File: config.mk
export PLATFORM = asap7
export DESIGN_NAME = pipe_stage_reg_n_flat
export DESIGN_NICKNAME = d
export VERILOG_FILES = /design/src/rtl/pipe_stage_reg_n_if.sv /design/src/rtl/pipe_stage_reg_n.sv /design/src/flat_wrapper.sv
export SDC_FILE = /design/constraint.sdc
export NUM_CORES = 1
export LEC_CHECK = 0
export BUFFER_PORTS_ARGS = -buffer_cell BUFx3_ASAP7_75t_R
export CORE_ASPECT_RATIO = 1.1
export CORE_MARGIN = 1
export CORE_UTILIZATION = 54
export CORNER = WC
export CTS_BUF_LIST = BUFx8_ASAP7_75t_R BUFx16f_ASAP7_75t_R
export CTS_CLUSTER_SIZE = 20
export DETAILED_ROUTE_END_ITERATION = 10
export PLACE_DENSITY = 0.95
export SLEW_MARGIN = 30
export SYNTH_ARGS = -nofsm -noshare
export SYNTH_HDL_FRONTEND = slang
export SYNTH_SLANG_ARGS = --single-unit
File: constraint.sdc
# times in ps, capacitances in fF
create_clock -name CLK -period 1125 [get_ports CLK]
set_input_delay 225 -clock CLK [delete_from_list [all_inputs] [get_ports CLK]]
set_output_delay 225 -clock CLK [all_outputs]
set_load 2 [all_outputs]
File: src/rtl/pipe_stage_reg_n_if.sv
// rtl/pipe_stage_reg_n_if.sv - valid/ready payload handshake with halt flag for pipe_stage_reg_n
interface pipe_stage_reg_n_if #(
  parameter int DATA_W = 32
) ();
  logic              valid;
  logic              ready;
  logic [DATA_W-1:0] data;
  logic              halt;

  modport master (output valid, output data, output halt, input ready);
  modport slave  (input valid, input data, input halt, output ready);
endinterface

File: src/rtl/pipe_stage_reg_n.sv
// rtl/pipe_stage_reg_n.sv - elastic DEPTH-slice pipeline register, stall/flush, sticky halt (optional counters: PIPE_STAGE_PERF_EN)
module pipe_stage_reg_n #(
  parameter int DATA_W = 32,
  parameter int DEPTH  = 1,
  parameter int OCC_W  = $clog2(DEPTH + 1)
) (
  input  logic               CLK,
  input  logic               RST,
  input  logic               enable,
  input  logic               flush,
  pipe_stage_reg_n_if.slave  up,
  pipe_stage_reg_n_if.master dn,
  output logic               halted,
  output logic [OCC_W-1:0]   occupancy
`ifdef PIPE_STAGE_PERF_EN
  ,
  output logic [31:0]        stall_cnt,
  output logic [15:0]        flush_cnt,
  output logic [31:0]        xfer_cnt
`endif
);

  logic                         run;
  logic                         in_rdy;
  logic                         accept;
  logic [DEPTH-1:0]             v_q, v_n;
  logic [DEPTH-1:0]             h_q, h_n;
  logic [DEPTH-1:0]             mv;
  logic [DEPTH-1:0][DATA_W-1:0] d_q, d_n;
  logic [OCC_W-1:0]             occ_n;

  assign run    = enable & ~flush;
  assign in_rdy = run & ~halted & (~v_q[0] | mv[0]);
  assign accept = up.valid & in_rdy;

  assign up.ready = in_rdy;
  assign dn.valid = v_q[DEPTH-1];
  assign dn.data  = v_q[DEPTH-1] ? d_q[DEPTH-1] : '0;
  assign dn.halt  = v_q[DEPTH-1] & h_q[DEPTH-1];

  // Ready chain: a slice advances when the one ahead is empty or advancing too
  always_comb begin
    mv = '0;
    mv[DEPTH-1] = v_q[DEPTH-1] & dn.ready & run;
    for (int i = DEPTH - 2; i >= 0; i--) begin
      mv[i] = v_q[i] & (~v_q[i+1] | mv[i+1]) & run;
    end
  end

  // Next slice contents: flush squashes everything, otherwise shift along the move chain
  always_comb begin
    v_n = v_q;
    h_n = h_q;
    d_n = d_q;
    if (flush) begin
      v_n = '0;
      h_n = '0;
      d_n = '0;
    end else begin
      for (int i = 1; i < DEPTH; i++) begin
        if (mv[i-1]) begin
          v_n[i] = 1'b1;
          d_n[i] = d_q[i-1];
          h_n[i] = h_q[i-1];
        end else if (mv[i]) begin
          v_n[i] = 1'b0;
        end
      end
      if (accept) begin
        v_n[0] = 1'b1;
        d_n[0] = up.data;
        h_n[0] = up.halt;
      end else if (mv[0]) begin
        v_n[0] = 1'b0;
      end
    end
    occ_n = '0;
    for (int i = 0; i < DEPTH; i++) begin
      occ_n = occ_n + OCC_W'(v_n[i]);
    end
  end

  // Slice state and occupancy registered together so they never disagree
  always_ff @(posedge CLK) begin
    if (RST) begin
      v_q       <= '0;
      h_q       <= '0;
      d_q       <= '0;
      occupancy <= '0;
    end else begin
      v_q       <= v_n;
      h_q       <= h_n;
      d_q       <= d_n;
      occupancy <= occ_n;
    end
  end

  // Sticky halt once a halt payload is actually consumed downstream
  always_ff @(posedge CLK) begin
    if (RST) begin
      halted <= 1'b0;
    end else if (mv[DEPTH-1] && h_q[DEPTH-1]) begin
      halted <= 1'b1;
    end
  end

`ifdef PIPE_STAGE_PERF_EN
  // Saturating event counters
  always_ff @(posedge CLK) begin
    if (RST) begin
      stall_cnt <= '0;
      flush_cnt <= '0;
      xfer_cnt  <= '0;
    end else begin
      if (up.valid && !in_rdy && stall_cnt != '1) begin
        stall_cnt <= stall_cnt + 32'd1;
      end
      if (flush && occupancy != '0 && flush_cnt != '1) begin
        flush_cnt <= flush_cnt + 16'd1;
      end
      if (mv[DEPTH-1] && xfer_cnt != '1) begin
        xfer_cnt <= xfer_cnt + 32'd1;
      end
    end
  end
`endif

endmodule

File: src/flat_wrapper.sv
// flat-port wrapper written by rule: the top's interface ports become plain ports
module pipe_stage_reg_n_flat 
#(
  parameter int DATA_W = 32,
  parameter int DEPTH  = 1,
  parameter int OCC_W  = $clog2(DEPTH + 1)
)
  (CLK, RST, enable, flush, halted, occupancy, up_valid, up_data, up_halt, up_ready, dn_valid, dn_data, dn_halt, dn_ready);
  pipe_stage_reg_n_if #(.DATA_W(DATA_W)) up_i ();
  pipe_stage_reg_n_if #(.DATA_W(DATA_W)) dn_i ();
  input  logic CLK;
  input  logic RST;
  input  logic enable;
  input  logic flush;
  output logic halted;
  output logic [OCC_W-1:0] occupancy;
  input wire logic [$bits(up_i.valid)-1:0] up_valid;
  input wire logic [$bits(up_i.data)-1:0] up_data;
  input wire logic [$bits(up_i.halt)-1:0] up_halt;
  output wire logic [$bits(up_i.ready)-1:0] up_ready;
  output wire logic [$bits(dn_i.valid)-1:0] dn_valid;
  output wire logic [$bits(dn_i.data)-1:0] dn_data;
  output wire logic [$bits(dn_i.halt)-1:0] dn_halt;
  input wire logic [$bits(dn_i.ready)-1:0] dn_ready;
  assign up_i.valid = up_valid;
  assign up_i.data = up_data;
  assign up_i.halt = up_halt;
  assign up_ready = up_i.ready;
  assign dn_valid = dn_i.valid;
  assign dn_data = dn_i.data;
  assign dn_halt = dn_i.halt;
  assign dn_i.ready = dn_ready;
  pipe_stage_reg_n #(.DATA_W(DATA_W), .DEPTH(DEPTH), .OCC_W(OCC_W)) u_core (.CLK(CLK), .RST(RST), .enable(enable), .flush(flush), .up(up_i), .dn(dn_i), .halted(halted), .occupancy(occupancy));
endmodule
==> results.md, run 1 <==
- The run finished with clean final reports.
- The most frequent cell after synthesis is NOR2x1.
- The global placer's final weighted congestion is 0.518.
- Measured along the x axis, the die boundary spans 8.52 microns.
- The area taken by multi-input logic gates is 10.6 sq um.
- The number of global-route vias before repair is 1733.
- The latest clock arrival within the worst-skew pair is 65 ps.
- On the worst path, the slowest cell contributes a delay of 151 ps.
- The simple-gate share of the synthesized area is 25.0%.
- Yosys attributes the largest share of cell area to DFFHQNx1 (40%), OA211x2 (15%), NOR2x1 (13%).
- The total overflow reported by the global router is 0.
- The post-synthesis xor/xnor area fraction is 0%.
- The final clock skew is 2.36 ps.
- The number of vias per cell is 5.86.
- The count of inserted antenna diode cells is 0.
- For this run, the number of Yosys warnings is 1.
- In this run the post-CTS setup repair buffer count came out at 0.
- During I/O placement, the number of pins put on the boundary was 76.
- After clock tree synthesis, the clock-pin slew on the worst setup and hold paths is 20 ps.
- The worst slew slack as a fraction of its limit is 41.3%.
- The number of port buffers is 75.
- Counting flops and latches in the post-synthesis netlist gives 35.
- The synthesized netlist occupies a cell area of 25.3 sq um.
- In the routed design, unresolved DRC markers number 0.
- The maximum net fanout on the critical path is 20.
- The pin count of the biggest net entering global routing is 31.
- The number of slew-limit violations in the final report is 0.
- The fraction of final layout cells with drive strength greater than 1 is 52.9%.
- The synthesized design devotes to its leading area cell type 40.4% of total area.
- In the synthesized netlist, the cells that appear most often are NOR2x1 (37), DFFHQNx1 (35), OA211x2 (33), NAND2x1 (32), BUFx3 (29).
- The routed length per instance is 1.50 microns.
- Summed over all cells, the static leakage comes to 471 nW.
- The clock tree synthesis step divided the H-tree into 2 levels.
- The library cell contributing the largest single delay on the critical path is DFFHQNx2.
- Clock tree synthesis found a total of 35 sinks.
- Summing all flip-flop and latch instances after layout gives 10.2 sq um.
- The number of optimization iterations in the first detailed-route pass is 4.
- The clock tree from TritonCTS is built.
- The adder-cell share of the synthesized area is 0%.
- Hold is met by 117 ps.
- STA classifies the critical path startpoint as a flop.
- Setup violations remaining at the end of the flow were counted as 0.
- The average instance area after synthesis is 0.127 sq um.
- The area growth from synthesis to layout is 24.6%.
- Hold repair after CTS inserted 0 buffers.
- The endpoint kind of the worst setup timing path is an output port.
- Dividing total power by cell area gives a power density of 1950 nW/um^2.
- Setup repair after global routing left no endpoint under its margin.
- At the pin with the least slew margin, the transition time is 188 ps.
- The net count after synthesis is 238.
- The final critical delay including setup and external delays is 651 ps.
- The first global-routing pass estimated 720 microns of wire.
- The cell sitting at the root of the clock tree is a BUFx8.
- After clock tree synthesis, the repair step resized 0 gates.
- The remaining antenna violation count is 0.
- The core outline area is 45.5 sq um.
- The post-synthesis sequential area ratio is 40.4%.
- Detailed placement ended at an HPWL of 343 microns.
- The via count is 1724.
- The total wire length after detailed routing is 442 microns.
- The die covers 78.2 sq um.
- Dividing the final minimum period by the clock period gives 57.9%.
- The area fraction in compound gates after synthesis is 17.1%.
- After filler insertion, the fill cell instance count of the layout stands at 224.
- The number of core rows is 26.
- The clock passes through at most 2 buffers.
- The accumulated negative setup slack is 0 ps.
- Walking the worst path, the cells encountered are BUFx2, INVx1, BUFx3.
- Based on the critical path, the design can be clocked at up to 1540 MHz.
- The kind of critical path is reg -> out.
- The count of final hold-check violations is 0.
- The required time of the critical path is 900 ps.
- The floorplan die height is 9.17 microns.
- DFFHQNx1 takes more of the synthesized area than any other cell.
- The number of maximum-capacitance constraint violations is 0.
- At the end of the flow, the number of nets in the layout was 281.
- The initial cell density of the core is 55.5%.
- TritonCTS created 5 clock buffers.
- In this run, the number of DRC markers left after iteration 0 of detailed routing was 18.
- The number of distinct library cells after synthesis is 15.
- The proportion of register bits with asynchronous set or reset after synthesis is 0%.
- Synthesis handed over a netlist of 199 instances.
- In the synthesized netlist the dominant register cell turns out to be DFFHQNx1.
- The peak supply drop is 0.000689 V.
- At the worst endpoint, the arrival time is 426 ps.
- For this run, the total global-route usage over all layers was measured as 7.32%.
- The main combinational cell family by area after synthesis is simple AND/OR/NAND/NOR gates.
- The path type of the worst min-delay path is reg -> reg.
## where the power goes
group	total, mW	switching [mW]	internal [mW]
clock	0.0237	0.00933	0.0143
sequential	0.0307	0.000649	0.0300
combinational	0.00693	0.00260	0.00397
total	0.0613	0.0126	0.0483
## state kept, by name, indices dropped and copies added, names as in the netlist
signal and cells:
u_core.d_q 32, u_core.halted 1, u_core.occupancy 1, u_core.h_q 1
## layer usage
layer	global-route usage [%]	wire, microns	share of wire [%]
M6	0	0	0
M7	0	0	0
M3	12.1	181	41
M5	5.15	43	9.7
M2	13.4	146	33
M4	5.99	70	16
## final cells by class
class	instances	share of cell area, %
multi-input combinational	109	33.8
inverter	7	0.973
clock buffer	6	3.33
timing repair buffer	84	24.4
clock inverter	1	0.185
tap	52	4.82
sequential	35	32.5
## worst max-delay path: cells and delay by family (launching register included)
kind / cells / cell delay, ps
buffers and inverters: 3 / 203
flip-flops: 1 / 151
## logic make-up after synthesis
kind of cell	count (synthesis)
AND/OR/NAND/NOR	72
buffers and inverters	55
AO/OA/AOI/OAI	37
flip-flops	35
## final timing paths
kind         slack [ps]  cells past startpoint             start              to
max                 474                      3  u_core.occupancy       occupancy
max reg2reg         615                      8  u_core.occupancy  u_core.d_q[13]
min reg2reg         117                      2     u_core.halted   u_core.halted
min                 117                      2     u_core.halted   u_core.halted
## placed cells by master (no fill, tap or decap)
cell	synthesis	routed
AND2x2	1	1
AND3x1	1	1
AO21x1	1	1
AOI211x1	1	1
BUFx10	0	2
BUFx2	16	3
BUFx3	29	76
BUFx4f	1	1
BUFx6f	2	2
BUFx8	0	6
DFFHQNx1	35	34
DFFHQNx2	0	1
INVx1	7	7
INVx2	0	1
NAND2x1	32	32
NOR2x1	37	37
OA211x2	33	33
OA21x2	2	2
OR5x1	1	1
## per-stage QoR
step           instances  setup WS (ps)  util (%)  power (mW)  cell area [sq um]
2_1_floorplan        199            552         -      0.0361               25.3
3_3_place_gp         281            527      64.8      0.0380               29.5
3_5_place_dp         287            524      66.8      0.0386               30.4
4_1_cts              294            470      69.2      0.0616               31.5
5_1_grt              294            455      69.2      0.0629               31.5
6_report             294            474      69.2      0.0613               31.5
Note: power is estimated with default switching activity, not from simulation.
==> run 2, diff against run 1 <==
--- a/config.mk
+++ b/config.mk
@@ -8,12 +8,12 @@
 export BUFFER_PORTS_ARGS = -buffer_cell BUFx3_ASAP7_75t_R
 export CORE_ASPECT_RATIO = 1.1
 export CORE_MARGIN = 1
-export CORE_UTILIZATION = 54
+export CORE_UTILIZATION = 45
 export CORNER = WC
 export CTS_BUF_LIST = BUFx8_ASAP7_75t_R BUFx16f_ASAP7_75t_R
 export CTS_CLUSTER_SIZE = 20
 export DETAILED_ROUTE_END_ITERATION = 10
-export PLACE_DENSITY = 0.95
+export PLACE_DENSITY = 0.87
 export SLEW_MARGIN = 30
 export SYNTH_ARGS = -nofsm -noshare
 export SYNTH_HDL_FRONTEND = slang
==> constraint.sdc (replaced) <==
# times in ps, capacitances in fF
create_clock -name CLK -period 540 [get_ports CLK]
set_input_delay 108 -clock CLK [delete_from_list [all_inputs] [get_ports CLK]]
set_output_delay 108 -clock CLK [all_outputs]
set_load 2 [all_outputs]
==> run 2 against run 1 <==
  * Worst hold slack worse by 60 ps
  * Sequential share of layout area grew 0.35 points
  * Final area down 1.1%
  * Critical path type unchanged
  * Routed wire length decreased by 1.6%
==> results.md, run 2 (same netlist as run 1, synthesis figures left out) <==
- The flow ran to the end, and the final reports show no timing, DRC or antenna violations.
- The cell type group with the largest total delay on the critical path is buffers and inverters.
- The final routed DRC violation total is 0 (unchanged).
- The power per cell area is 4220 nW/um^2 (+120%).
- The library cell contributing the largest single delay on the critical path is BUFx3.
- The number of slew-limit violations in the final report is 0 (unchanged).
- The kind of start point of the critical path is a flop.
- The maximum frequency from static timing analysis is 2080 MHz.
- The final instance area is 31.1 sq um (-1.1%).
- The full die area is 90.1 sq um (+15%).
- The CTS H-tree depth is 2 (unchanged).
- The via count is 1691 (-1.9%).
- The path class of the tightest hold or removal check is in -> reg.
- The total setup violations reported at the end of the flow is 0 (unchanged).
- The number of buffers on the longest clock path is 2 (unchanged).
- The clock transition at the registers of the reported paths was 21 ps (about the same).
- The count of filler cells inserted in the layout was 257 (+15%).
- The first-pass GRT wire length is 732 microns (+1.7%).
- Setup repair after global routing left no endpoint under its margin.
- The floorplan die height is 9.86 microns (+7.5%).
- The sum of internal, switching and leakage power is 0.131 mW (+110%).
- The cts-stage hold buffer count was 0 (unchanged).
- The clock network power share is 41.3% (+2.7 points).
- The routed length per instance is 1.47 microns (-1.9%).
- The count of inserted antenna diode cells is 0 (unchanged).
- The largest register by flop count is u_core.d_q.
- The peak supply drop came to 0.00152 V (+120%).
- The post-cts gate resize count was 0 (unchanged).
- The setup fix buffers added after clock tree synthesis is 0 (unchanged).
- The footprint of the flip-flops and latches is 10.2 sq um (unchanged).
- The arrival time at the worst endpoint is 372 ps (-54 ps).
- Walking the worst path, the cells encountered are BUFx3, OA211x2, BUFx3.
- The endpoint kind of the worst setup timing path is an output port.
- The count of final hold-check violations is 0 (unchanged).
- The clock tree from TritonCTS is built.
- The worst slew slack as a fraction of its limit is 36.9% (-4.4 points).
- The core outline area came to 53.5 sq um (+18%).
- The cell count after placement came to 287 (unchanged).
- Counting I/O delays and the setup requirement, the final critical path takes 480 ps.
- The switching part of the total power is 20.0% (-0.51 points).
- The total clock buffers created by CTS came to 5 (unchanged).
- In the layout the commonest cells are BUFx3 (77), NOR2x1 (37), DFFHQNx1 (34).
- The number of vias per cell was 5.73 (-2.2%).
- The starting DRC count in detailed routing is 42 (+24).
- The share of the core filled with cells is 58.2% (-11 points).
- The required time of the critical path is 432 ps (-468 ps).
- The detailed-placement wirelength estimate is 327 microns (-4.9%).
- The maximum net fanout on the critical path is 36 (+80%).
- Compared with the post-synthesis result, the final layout area differs by 23.3%.
- The fraction of final layout cells with drive strength greater than 1 is 51.9% (-1.0 points).
- The pin count of the biggest net entering global routing came to 46 (+48%).
- The cell leakage power was 459 nW (-2.5%).
- The accumulated negative setup slack is 0 ps (unchanged).
- The commonest non-fill, non-tap cell in the layout is BUFx3.
- The post-placement cell area was 29.9 sq um (-1.6%).
- In this design, the critical path's most frequently occurring cell is BUFx3.
- The total overflow reported by the global router came to 0 (unchanged).
- The final clock skew is 2.43 ps (+0.0705 ps).
- The number of optimization iterations in the first detailed-route pass was 2 (-2).
- The number of buffer and inverter stages on the critical path is 2 (-1).
- The transition time of the tightest slew-check pin is 202 ps (+14.2 ps).
- The kind of critical path is reg -> out.
- The proportion of power drawn by combinational gates is 10.3% (-1.0 points).
- The number of nets at the end of the flow came to 277 (-1.4%).
- The final cell count without fillers is 295 (+0.34%).
- The number of flip-flops under the largest register name is 32 (unchanged).
- The post-layout worst setup margin is 60.1 ps (-414 ps).
- The initial cell density of the core is 47.2% (-8.3 points).
- The total wire length after detailed routing is 435 microns (-1.6%).
- The number of global-route vias before repair is 1674 (-3.4%).
- The cell internal power dissipation is 0.105 mW (+120%).
- The part of the power in registers is 48.4% (-1.7 points).
- The number of port buffers is 75 (unchanged).
- The net switching component of the power came to 0.0263 mW (+110%).
- The worst hold slack across all endpoints is 56.4 ps (-60.2 ps).
- The I/O pin total is 76 (unchanged).
- The number of maximum-capacitance constraint violations was 0 (unchanged).
- The number of core rows is 28 (+7.7%).
- The biggest cell delay along the critical path is 110 ps (-41 ps).
- The area taken by multi-input logic gates came to 10.6 sq um (unchanged).
- The count of clock tree sinks came to 35 (unchanged).
- The worst slack at placement is 111 ps (-412 ps).
- The latest clock arrival within the worst-skew pair is 65 ps (about the same).
- The final critical path takes up 88.9% of the cycle.
- The remaining antenna violation count is 0 (unchanged).
- The global placer's final weighted congestion is 0.536 (+3.5%).
- The overall track demand over capacity in global routing is 6.20% (-1.1 points).
- The x dimension of the die is 9.14 microns (+7.3%).
- The clock tree root buffer cell is BUFx8.
[run 2: area by class of cell]
class / count / share of cell area (%)
clock buffers: 7 / 3.93
clock inverters: 1 / 0.140
inverters: 7 / 0.983
multi-input cells: 109 / 34.2
flip-flops and latches: 35 / 32.8
well taps: 56 / 5.24
repair buffers: 80 / 22.7
[run 2: final timing paths]
kind / start / end / slack (ps) / cells past startpoint
worst max-delay path: u_core.occupancy / up_ready / 60 / 3
worst min-delay path: RST / u_core.occupancy / 56 / 2
worst max register to register: u_core.occupancy / u_core.d_q[27] / 148 / 5
worst min register to register: u_core.halted / u_core.halted / 114 / 2
[run 2: worst register-to-register path: cells and delay by family (launching register included)]
kind	cells	stage delay, ps
flops	1	87
compound gates	1	45
simple gates	3	158
buf+inv	1	82
[run 2: power by group through the flow]
stage / Clock, mW / Combinational [mW] / Sequential (mW)
after floorplan: 0 / 0.00938 / 0.0655
after global placement: 0 / 0.0130 / 0.0656
after detailed placement: 0 / 0.0135 / 0.0656
after CTS: 0.0552 / 0.0136 / 0.0637
after global routing: 0.0572 / 0.0143 / 0.0637
final: 0.0542 / 0.0135 / 0.0637
[run 2: metal layers]
metal	GRT usage, %	wire [microns]	share of wire, %	up-vias
M1	-	-	-	694
M2	13.6	179	41	853
M3	9.80	170	39	109
M4	3.82	53	12	35
M5	3.71	31	7.1	0
M6	0	0	0	0
M7	0	0	0	-
